<file path="src/rtl/xbit_pkg.sv">
// Shared types and constants for the CB-prefix (XBIT) instruction sequencer.
package xbit_pkg;

  typedef enum logic [2:0] {
    StIdle,
    StFetch2,
    StXpt3,
    StHlRd,
    StHlOp,
    StHlWr,
    StDone
  } state_e;

  localparam logic [7:0] CB_PREFIX = 8'hCB;
  localparam logic [2:0] HL_CODE   = 3'b110;
  localparam logic [1:0] GRP_BIT   = 2'b01;

endpackage

</file>
<file path="src/rtl/xbit_hl_rmw.sv">
// (HL) read-modify-write engine: read, one ALU cycle, optional write-back.
module xbit_hl_rmw
  import xbit_pkg::*;
(
  input  logic       clk,
  input  logic       reset_n,
  input  logic       start,
  input  logic       is_bit,
  input  logic       mem_ack,
  input  logic [7:0] mem_rdata,
  input  logic [7:0] alu_result,
  output logic       mem_rd_req,
  output logic       mem_wr_req,
  output logic [7:0] hl_operand,
  output logic       hl_alu_strobe,
  output logic [7:0] mem_wdata,
  output logic       done
);

  state_e     state_q;
  logic       rd_req_q;
  logic       wr_req_q;
  logic       strobe_q;
  logic [7:0] operand_q;
  logic [7:0] wdata_q;

  always_ff @(posedge clk or negedge reset_n) begin
    if (!reset_n) begin
      state_q   <= StIdle;
      rd_req_q  <= 1'b0;
      wr_req_q  <= 1'b0;
      strobe_q  <= 1'b0;
      operand_q <= 8'h00;
      wdata_q   <= 8'h00;
    end else begin
      case (state_q)
        StIdle: begin
          if (start) begin
            state_q  <= StHlRd;
            rd_req_q <= 1'b1;
          end
        end
        StHlRd: begin
          if (mem_ack) begin
            operand_q <= mem_rdata;
            rd_req_q  <= 1'b0;
            strobe_q  <= 1'b1;
            state_q   <= StHlOp;
          end
        end
        StHlOp: begin
          strobe_q <= 1'b0;
          wdata_q  <= alu_result;
          if (is_bit) begin
            state_q <= StIdle;
          end else begin
            state_q  <= StHlWr;
            wr_req_q <= 1'b1;
          end
        end
        StHlWr: begin
          if (mem_ack) begin
            wr_req_q <= 1'b0;
            state_q  <= StIdle;
          end
        end
        default: state_q <= StIdle;
      endcase
    end
  end

  // Combinational so the parent reaches DONE on the very next edge.
  assign done = ((state_q == StHlOp) && is_bit) || ((state_q == StHlWr) && mem_ack);

  assign mem_rd_req    = rd_req_q;
  assign mem_wr_req    = wr_req_q;
  assign hl_operand    = operand_q;
  assign hl_alu_strobe = strobe_q;
  assign mem_wdata     = wdata_q;

endmodule

</file>
<file path="src/rtl/xbit_prefix_sequencer.sv">
// CB-prefix sequencer: second-byte fetch, XPT3 handshake with the r-operand
// decoder, (HL) read-modify-write and the CM1 restart.
module xbit_prefix_sequencer
  import xbit_pkg::*;
(
  input  logic       clk,
  input  logic       reset_n,
  input  logic       opcode_valid,
  input  logic [7:0] opcode,
  output logic       opcode_ready,
  output logic       XBIT,
  output logic       decodedXPT3,
  output logic [7:0] Source,
  output logic [7:0] notSource,
  input  logic       reset_xpt_i,
  input  logic       set_cm1_i,
  input  logic       reset_xbit_i,
  output logic       mem_rd_req,
  output logic       mem_wr_req,
  input  logic       mem_ack,
  input  logic [7:0] mem_rdata,
  output logic [7:0] hl_operand,
  output logic       hl_alu_strobe,
  input  logic [7:0] alu_result,
  output logic [7:0] mem_wdata,
  output logic       CM1,
  output logic       proto_err
);

  state_e     state_q;
  logic       xbit_q;
  logic       xpt3_q;
  logic       ready_q;
  logic       cm1_q;
  logic       perr_q;
  logic [7:0] source_q;
  logic [7:0] not_source_q;

  logic hl_form;
  logic bit_group;
  logic rmw_start;
  logic rmw_done;

  assign hl_form   = (source_q[2:0] == HL_CODE);
  assign bit_group = (source_q[7:6] == GRP_BIT);
  assign rmw_start = (state_q == StXpt3) && hl_form && !reset_xpt_i;

  // Outputs are set on the edge entering the state they belong to.
  always_ff @(posedge clk or negedge reset_n) begin
    if (!reset_n) begin
      state_q      <= StIdle;
      xbit_q       <= 1'b0;
      xpt3_q       <= 1'b0;
      ready_q      <= 1'b0;
      cm1_q        <= 1'b0;
      perr_q       <= 1'b0;
      source_q     <= 8'h00;
      not_source_q <= 8'hFF;
    end else begin
      xpt3_q <= 1'b0;
      cm1_q  <= 1'b0;
      perr_q <= 1'b0;
      case (state_q)
        StIdle: begin
          if (opcode_valid && (opcode == CB_PREFIX)) begin
            xbit_q  <= 1'b1;
            ready_q <= 1'b1;
            state_q <= StFetch2;
          end
        end
        StFetch2: begin
          if (opcode_valid) begin
            source_q     <= opcode;
            not_source_q <= ~opcode;
            ready_q      <= 1'b0;
            xpt3_q       <= 1'b1;
            state_q      <= StXpt3;
          end
        end
        StXpt3: begin
          if (!hl_form && reset_xpt_i) begin
            cm1_q   <= set_cm1_i;
            state_q <= StDone;
            if (reset_xbit_i) begin
              xbit_q <= 1'b0;
            end
          end else if (hl_form && !reset_xpt_i) begin
            state_q <= StHlRd;
          end else begin
            perr_q  <= 1'b1;
            xbit_q  <= 1'b0;
            state_q <= StIdle;
          end
        end
        // HL_OP/HL_WR are tracked inside the RMW engine; here StHlRd means "delegated".
        StHlRd: begin
          if (rmw_done) begin
            cm1_q   <= 1'b1;
            state_q <= StDone;
          end
        end
        StDone: begin
          xbit_q  <= 1'b0;
          state_q <= StIdle;
        end
        default: state_q <= StIdle;
      endcase
    end
  end

  xbit_hl_rmw u_hl_rmw (
    .clk           (clk),
    .reset_n       (reset_n),
    .start         (rmw_start),
    .is_bit        (bit_group),
    .mem_ack       (mem_ack),
    .mem_rdata     (mem_rdata),
    .alu_result    (alu_result),
    .mem_rd_req    (mem_rd_req),
    .mem_wr_req    (mem_wr_req),
    .hl_operand    (hl_operand),
    .hl_alu_strobe (hl_alu_strobe),
    .mem_wdata     (mem_wdata),
    .done          (rmw_done)
  );

  assign opcode_ready = ready_q;
  assign XBIT         = xbit_q;
  assign decodedXPT3  = xpt3_q;
  assign Source       = source_q;
  assign notSource    = not_source_q;
  assign CM1          = cm1_q;
  assign proto_err    = perr_q;

endmodule

</file>
<file path="config.mk">
export PLATFORM = asap7
export DESIGN_NAME = xbit_prefix_sequencer
export DESIGN_NICKNAME = d
export VERILOG_FILES = /design/src/rtl/xbit_pkg.sv /design/src/rtl/xbit_hl_rmw.sv /design/src/rtl/xbit_prefix_sequencer.sv
export SDC_FILE = /design/constraint.sdc
export NUM_CORES = 1
export LEC_CHECK = 0
export ABC_AREA = 1
export BUFFER_PORTS_ARGS = -buffer_cell BUFx2_ASAP7_75t_R
export CAP_MARGIN = 20
export CORE_ASPECT_RATIO = 0.7
export CORE_UTILIZATION = 25
export CORNER = WC
export CTS_CLUSTER_SIZE = 10
export DETAILED_ROUTE_END_ITERATION = 6
export PLACE_DENSITY = 0.52
export SLEW_MARGIN = 20
export SYNTH_ARGS = -nofsm -noshare
export SYNTH_HDL_FRONTEND = slang
export SYNTH_SLANG_ARGS = --single-unit
</file>
<file path="constraint.sdc">
# times in ps, capacitances in fF
create_clock -name clk -period 460 [get_ports clk]
set_input_delay 0 -clock clk [delete_from_list [all_inputs] [get_ports clk]]
set_output_delay 0 -clock clk [all_outputs]
set_load 1 [all_outputs]
</file>
==> results.sh, run 1 <==
export IMPL_drive_gt1_share_pct=43.64
export IMPL_syn_avg_cell_area_um2=0.1434
export IMPL_synth_common_cells="INVx1, DFFASRHQNx1, AO21x1, AND3x1, NOR2x1"
export IMPL_peakVddDrop_mv=1.886
export IMPL_synthesis_area_um2=33.69
export IMPL_cts_tree="done"
export IMPL_reg2reg_depth=6
export IMPL_dieArea_um2=185.9
export IMPL_synth_top_cell_by_area="DFFASRHQNx1"
export IMPL_required_ps=520
export IMPL_seq_area_frac_synth_pct=51.75
export IMPL_grt_pass1_wl_um=1219
export IMPL_p_leak_nw=500.6
export IMPL_endpoint_kind="register"
export IMPL_grtUsageTotal_pct=5.105
export IMPL_clock_latency_ps=84
export IMPL_io_buffers=70
export IMPL_critical_path_max_fanout=8
export IMPL_rr_endpoint="u_hl_rmw.hl_operand[6]"
export IMPL_setup_tns_ps=0
export IMPL_wirelength_um=742
export IMPL_timing_critical_path_from="u_hl_rmw.state_q[0]"
export IMPL_slew_headroom_pct=41.35
export IMPL_grt_remaining_overflow=0
export IMPL_diodes=0
export IMPL_cpMaxStageDelayCell="DFFASRHQNx1"
export IMPL_hold_depth=4
export IMPL_hp_class="in2reg"
export IMPL_route_detailed_drc=0
export IMPL_path_class="reg2reg"
export IMPL_vias=2665
export IMPL_hold_start="opcode_valid"
export IMPL_cp_depth=6
export IMPL_htree_levels=2
export IMPL_worst_pin_slew_ps=187.7
export IMPL_power_density_nw_per_um2=8268
export IMPL_fillerInstances=659
export IMPL_cts_path_max_buffers=2
export IMPL_grt_start_max_net_pins=25
export IMPL_core_area_um2=130.6
export IMPL_hpwlAfterDp_um=553.9
export IMPL_ys_async_sr_fraction_pct=100.0
export IMPL_path_clk_slew_ps=42
export IMPL_syn_to_final_growth_pct=46.39
export IMPL_maxSlewViolCount=0
export IMPL_start_util_pct=25.79
export IMPL_ys_ff_latch=46
export IMPL_gp_congestion=0.5215
export IMPL_grt_pass1_vias=2651
export IMPL_drt_iter0_drc=16
export IMPL_ios=71
export IMPL_fp_row_count=35
export IMPL_nets=470
export IMPL_path_buf_inv=3
export IMPL_postSynthCellCount=235
export IMPL_status="finished, final reports clean"
export IMPL_skew_ps=6.004
export IMPL_report_final_hold_viol_count=0
export IMPL_post_route_period_util_pct=82.66
export IMPL_cp_start_kind="register"
export IMPL_synth_top_area_share_pct=51.75
export IMPL_power_total_uw=407.8
export IMPL_synth_most_common_cell="INVx1"
export IMPL_whs_endpoint="notSource[1]"
export IMPL_root_buffer="BUFx4"
export IMPL_cp_arrival_ps=441
export IMPL_max_stage_delay_ps=117
export IMPL_clock_sinks=46
export IMPL_r2r_start="u_hl_rmw.state_q[0]"
export IMPL_cts_resized=0
export IMPL_yosysWarnings=1
export IMPL_rsz0062_at_grt="false"
export IMPL_post_route_min_period_ps=380.2
export IMPL_viasPerCell=5.225
export IMPL_cp_cell_sequence="INVx2, AND3x1, BUFx2, AND3x1, BUFx2, AO21x1"
export IMPL_drt_pass1_iterations=3
export IMPL_whs_ps=9.879
export IMPL_rrSetupSlack_ps=80
export IMPL_die_x_um=15.88
export IMPL_max_freq_mhz=2630
export IMPL_ant_nets=0
export IMPL_drv_cap=0
export IMPL_cp_top_family="flip-flops"
export IMPL_cts_buffers_inserted=5
export IMPL_synth_area_top_cells="DFFASRHQNx1, INVx1, AO21x1"
export IMPL_setup_viol=0
export IMPL_synthFlopType="DFFASRHQNx1"
export IMPL_ys_types=28
export IMPL_wire_per_inst_um=1.455
export IMPL_post_route_util_pct=37.76
export IMPL_die_h_um=11.71
[worst min-delay path, stage by stage]
cell and delay, ps:
BUFx2 20, BUFx2 40, AND3x1 47, AOI21x1 15
[cells by family after synthesis]
logic type / synth area share [%]
AND/OR/NAND/NOR: 21.68
buffers and inverters: 10.99
AO/OA/AOI/OAI: 15.45
flip-flops: 51.75
other: 0.1298
[sequential cells by signal, indices dropped and copies added, names as in the netlist, 3 cells and up]
name                 flops
Source                   8
notSource                8
state_q                  3
u_hl_rmw.hl_operand      8
u_hl_rmw.mem_wdata       8
u_hl_rmw.state_q         3
[stage by stage]
| stage | std cells | cell area (um^2) | worst slack (ps) |
|---|---|---|---|
| after floorplan | 280 | 35.66 | 107.5 |
| after global placement | 418 | 42.31 | 94.98 |
| after detailed placement | 418 | 42.31 | 89.98 |
| after CTS | 510 | 49.32 | 79.58 |
| after global routing | 510 | 49.32 | 62.65 |
| final | 510 | 49.32 | 79.75 |
[power breakdown]
group	total (mW)	internal [mW]	switching (mW)
clock	0.0560	0.0253	0.0307
sequential	0.163	0.139	0.0245
combinational	0.188	0.0953	0.0928
total	0.408	0.259	0.148
[how the worst max path moves through the flow]
stage	slack (ps)	end
after floorplan	107	u_hl_rmw.state_q[2]
after global placement	95	state_q[2]
after detailed placement	90	u_hl_rmw.state_q[2]
after CTS	80	u_hl_rmw.hl_operand[6]
after global routing	63	u_hl_rmw.hl_operand[1]
final	80	u_hl_rmw.hl_operand[6]
[routing by layer]
metal	vias to the layer above	global-route usage, %	wire, um
M5	0	1.415	24
M4	33	2.127	75
M2	1425	12.42	323
M7	-	0	0
M1	1077	-	-
M3	130	9.186	319
M6	0	0	0
[final cells by class]
class / instances / area, um^2 / share of cell area, %
Multi-Input combinational cell: 119 / 12.51 / 25.36
Clock buffer: 7 / 0.7873 / 1.596
Inverter: 64 / 2.974 / 6.030
Timing Repair Buffer: 157 / 11.46 / 23.23
Tap cell: 70 / 2.041 / 4.138
Sequential cell: 46 / 17.44 / 35.35
Tie cell: 46 / 2.012 / 4.079
Clock inverter: 1 / 0.1021 / 0.2069
[placed cells by master (no fill, tap or decap), drive strengths merged]
| master | n |
|---|---|
| AO31 | 1 |
| AO21 | 26 |
| NOR2 | 20 |
| OAI21 | 6 |
| BUF | 164 |
| NAND3 | 5 |
| OA21 | 1 |
| AND2 | 4 |
| NOR3 | 4 |
| AOI21 | 16 |
| AND3 | 21 |
| DFFASRHQN | 46 |
| INV | 65 |
| NAND2 | 13 |
| OR3 | 1 |
| TIEHI | 46 |
| OR2 | 1 |
[timing repair]
item                      in CTS  in global routing
hold endpoints to repair      62                  0
hold buffers                  84                  0
setup buffers                  0                  0
Note: power is estimated with default switching activity, not from simulation.
==> inputs of run 2 (changes only) <==
--- a/config.mk
+++ b/config.mk
@@ -5,7 +5,7 @@
 export SDC_FILE = /design/constraint.sdc
 export NUM_CORES = 1
 export LEC_CHECK = 0
-export ABC_AREA = 1
+export ABC_AREA = 0
 export BUFFER_PORTS_ARGS = -buffer_cell BUFx2_ASAP7_75t_R
 export CAP_MARGIN = 20
 export CORE_ASPECT_RATIO = 0.7
==> constraint.sdc (replaced) <==
# times in ps, capacitances in fF
create_clock -name clk -period 366 [get_ports clk]
set_input_delay 0 -clock clk [delete_from_list [all_inputs] [get_ports clk]]
set_output_delay 0 -clock clk [all_outputs]
set_load 1 [all_outputs]
==> results.sh, run 2 <==
export IMPL_wl_m3_um=329
export IMPL_setup_viol=0
export IMPL_final_cell_area_um2=48.03
export IMPL_combPwrFrac_pct=42.4
export IMPL_rsz0062_at_grt="false"
export IMPL_drv_cap=0
export IMPL_start_util_pct=25.45
export IMPL_post_route_util_pct=37.35
export IMPL_post_route_min_period_ps=355.7
export IMPL_seq_area_frac_synth_pct=53.27
export IMPL_viasPerCell=5.429
export IMPL_diodes=0
export IMPL_clkPwrFrac_pct=17.1
export IMPL_setup_slack_ps=10.27
export IMPL_core_area_um2=128.6
export IMPL_cp_top_family="simple AND/OR/NAND/NOR gates"
export IMPL_path_buf_inv=0
export IMPL_synth_area_top_cells="DFFASRHQNx1, AO21x1, INVx1"
export IMPL_nets=454
export IMPL_ant_nets=0
export IMPL_worst_pin_slew_ps=168.9
export IMPL_max_freq_mhz=2811
export IMPL_fp_row_count=35
export IMPL_yosysWarnings=1
export IMPL_place_ws_ps=14.93
export IMPL_grt_start_max_net_pins=26
export IMPL_instances_no_fill=494
export IMPL_synthAdderAreaFrac_pct=0
export IMPL_route_detailed_drc=0
export IMPL_place_area_um2=41.33
export IMPL_postSynthCellCount=224
export IMPL_hold_depth=5
export IMPL_max_stage_delay_ps=130
export IMPL_rrSetupSlack_ps=10
export IMPL_hold_start="mem_ack"
export IMPL_slew_headroom_pct=47.22
export IMPL_dieArea_um2=181.4
export IMPL_synth_top_area_share_pct=53.27
export IMPL_critical_path_max_fanout=17
export IMPL_io_buffers=70
export IMPL_die_x_um=15.68
export IMPL_switchingPower_uw=149.0
export IMPL_hp_class="in2reg"
export IMPL_yosys_area_share_simple_pct=18.22
export IMPL_synthFlopType="DFFASRHQNx1"
export IMPL_path_class="reg2reg"
export IMPL_hpwlAfterDp_um=526.1
export IMPL_wire_per_inst_um=1.514
export IMPL_grt_pass1_wl_um=1208
export IMPL_m2Wirelength_um=314
export IMPL_ys_ff_latch=46
export IMPL_power_frac_seq_pct=40.5
export IMPL_whs_ps=3.451
export IMPL_syn_avg_cell_area_um2=0.1461
export IMPL_dp_cells=408
export IMPL_status="finished, final reports clean"
export IMPL_ios=71
export IMPL_peakVddDrop_mv=2.055
export IMPL_grt_remaining_overflow=0
export IMPL_report_final_hold_viol_count=0
export IMPL_path_clk_slew_ps=39
export IMPL_cp_cell_sequence="OR3x1, NOR2x2, AO21x2"
export IMPL_whs_endpoint="u_hl_rmw.state_q[0]"
export IMPL_setup_tns_ps=0
export IMPL_cts_path_max_buffers=2
export IMPL_r2r_start="u_hl_rmw.state_q[1]"
export IMPL_die_h_um=11.57
export IMPL_power_density_nw_per_um2=9301
export IMPL_htree_levels=2
export IMPL_p_sw_share_pct=33.35
export IMPL_p_leak_nw=493.3
export IMPL_clock_sinks=46
export IMPL_final_common_cell="BUFx2"
export IMPL_synth_most_common_cell="INVx1"
export IMPL_ys_async_sr_fraction_pct=100.0
export IMPL_maxSlewViolCount=0
export IMPL_synth_top_cell_by_area="DFFASRHQNx1"
export IMPL_cts_tree="done"
export IMPL_ys_types=33
export IMPL_synth_compound_area_share_pct=17.19
export IMPL_post_route_period_util_pct=97.19
export IMPL_gp_congestion=0.5234
export IMPL_required_ps=423
export IMPL_skew_ps=5.460
export IMPL_drive_gt1_share_pct=49.29
export IMPL_m4_length_um=71
export IMPL_drt_iter0_drc=46
export IMPL_synthesis_area_um2=32.73
export IMPL_drt_pass1_iterations=2
export IMPL_reg2reg_depth=3
export IMPL_highest_layer="M5"
export IMPL_grt_pass1_vias=2634
export IMPL_synth_comb_area_leader="simple AND/OR/NAND/NOR gates"
export IMPL_power_total_uw=446.7
export IMPL_vias=2682
export IMPL_root_buffer="BUFx4"
export IMPL_endpoint_kind="register"
export IMPL_grtUsageTotal_pct=5.158
export IMPL_cts_buffers_inserted=5
export IMPL_synth_common_cells="INVx1, DFFASRHQNx1, AO21x1, AND2x2, NOR2x1"
export IMPL_cp_start_kind="register"
export IMPL_power_internal_uw=297.2
export IMPL_cpMaxStageDelayCell="DFFASRHQNx1"
export IMPL_rr_endpoint="u_hl_rmw.hl_operand[6]"
export IMPL_wirelength_um=748
export IMPL_clock_latency_ps=84
export IMPL_layout_common_cells="BUFx2, INVx1, DFFASRHQNx1, TIEHIx1, AO21x1"
export IMPL_cp_arrival_ps=413
export IMPL_syn_to_final_growth_pct=46.73
export IMPL_yosys_area_share_xor_xnor_pct=0.4900
## run 2: kinds of logic (layout without fill, tap and decap cells)
kind of cell              Yosys count  after routing
buffers and inverters              61            216
and+or+nand+nor                    61             61
other                               1             46
AOI/OAI and AO/OA                  54             54
xor gates and xnor gates            1              1
DFF                                46             46
## run 2: how the worst max path moves through the flow
stage	start	end	slack (ps)	cells past startpoint
3_3_place_gp	Source[1]	u_hl_rmw.state_q[1]	17	5
4_1_cts	state_q[0]	notSource[4]	6	7
3_5_place_dp	u_hl_rmw.state_q[1]	u_hl_rmw.hl_operand[6]	15	3
2_1_floorplan	state_q[1]	state_q[0]	5	6
5_1_grt	state_q[2]	notSource[3]	2	6
6_report	u_hl_rmw.state_q[1]	u_hl_rmw.hl_operand[6]	10	3
## run 2: layout make-up
class                           instances  area [um^2]
Fill cell                             675        80.57
Sequential cell                        46        17.44
Multi-Input combinational cell        116        11.75
Timing Repair Buffer                  156        11.40
Inverter                               52        2.391
Tap cell                               70        2.041
Tie cell                               46        2.012
Clock buffer                            7       0.9185
Clock inverter                          1      0.07290
## run 2: power by group through the flow
stage	logic [mW]	clock network, mW	registers (mW)
after global placement	0.175	0	0.184
after global routing	0.202	0.0818	0.183
after floorplan	0.126	0	0.180
after CTS	0.190	0.0791	0.181
after detailed placement	0.176	0	0.184
final	0.189	0.0766	0.181
## run 2: metal layers
metal	GRT usage, %	up-vias
M1	-	1052
M2	12.27	1443
M3	9.017	140
M4	2.520	47
M5	1.706	0
M6	0	0
M7	0	-
## run 2: what timing repair did
item                                   4_1_cts  5_1_grt
endpoints found under the hold margin       61        0
gates resized for setup                      0        1
setup buffers                                0        1
setup endpoints to repair                    0        8
hold buffers                                77        0
## run 2: worst register-to-register path: stages (launching register included)
cell,delay (ps)
DFFASRHQNx1,130
OR3x1,76
NOR2x2,64
AO21x2,59
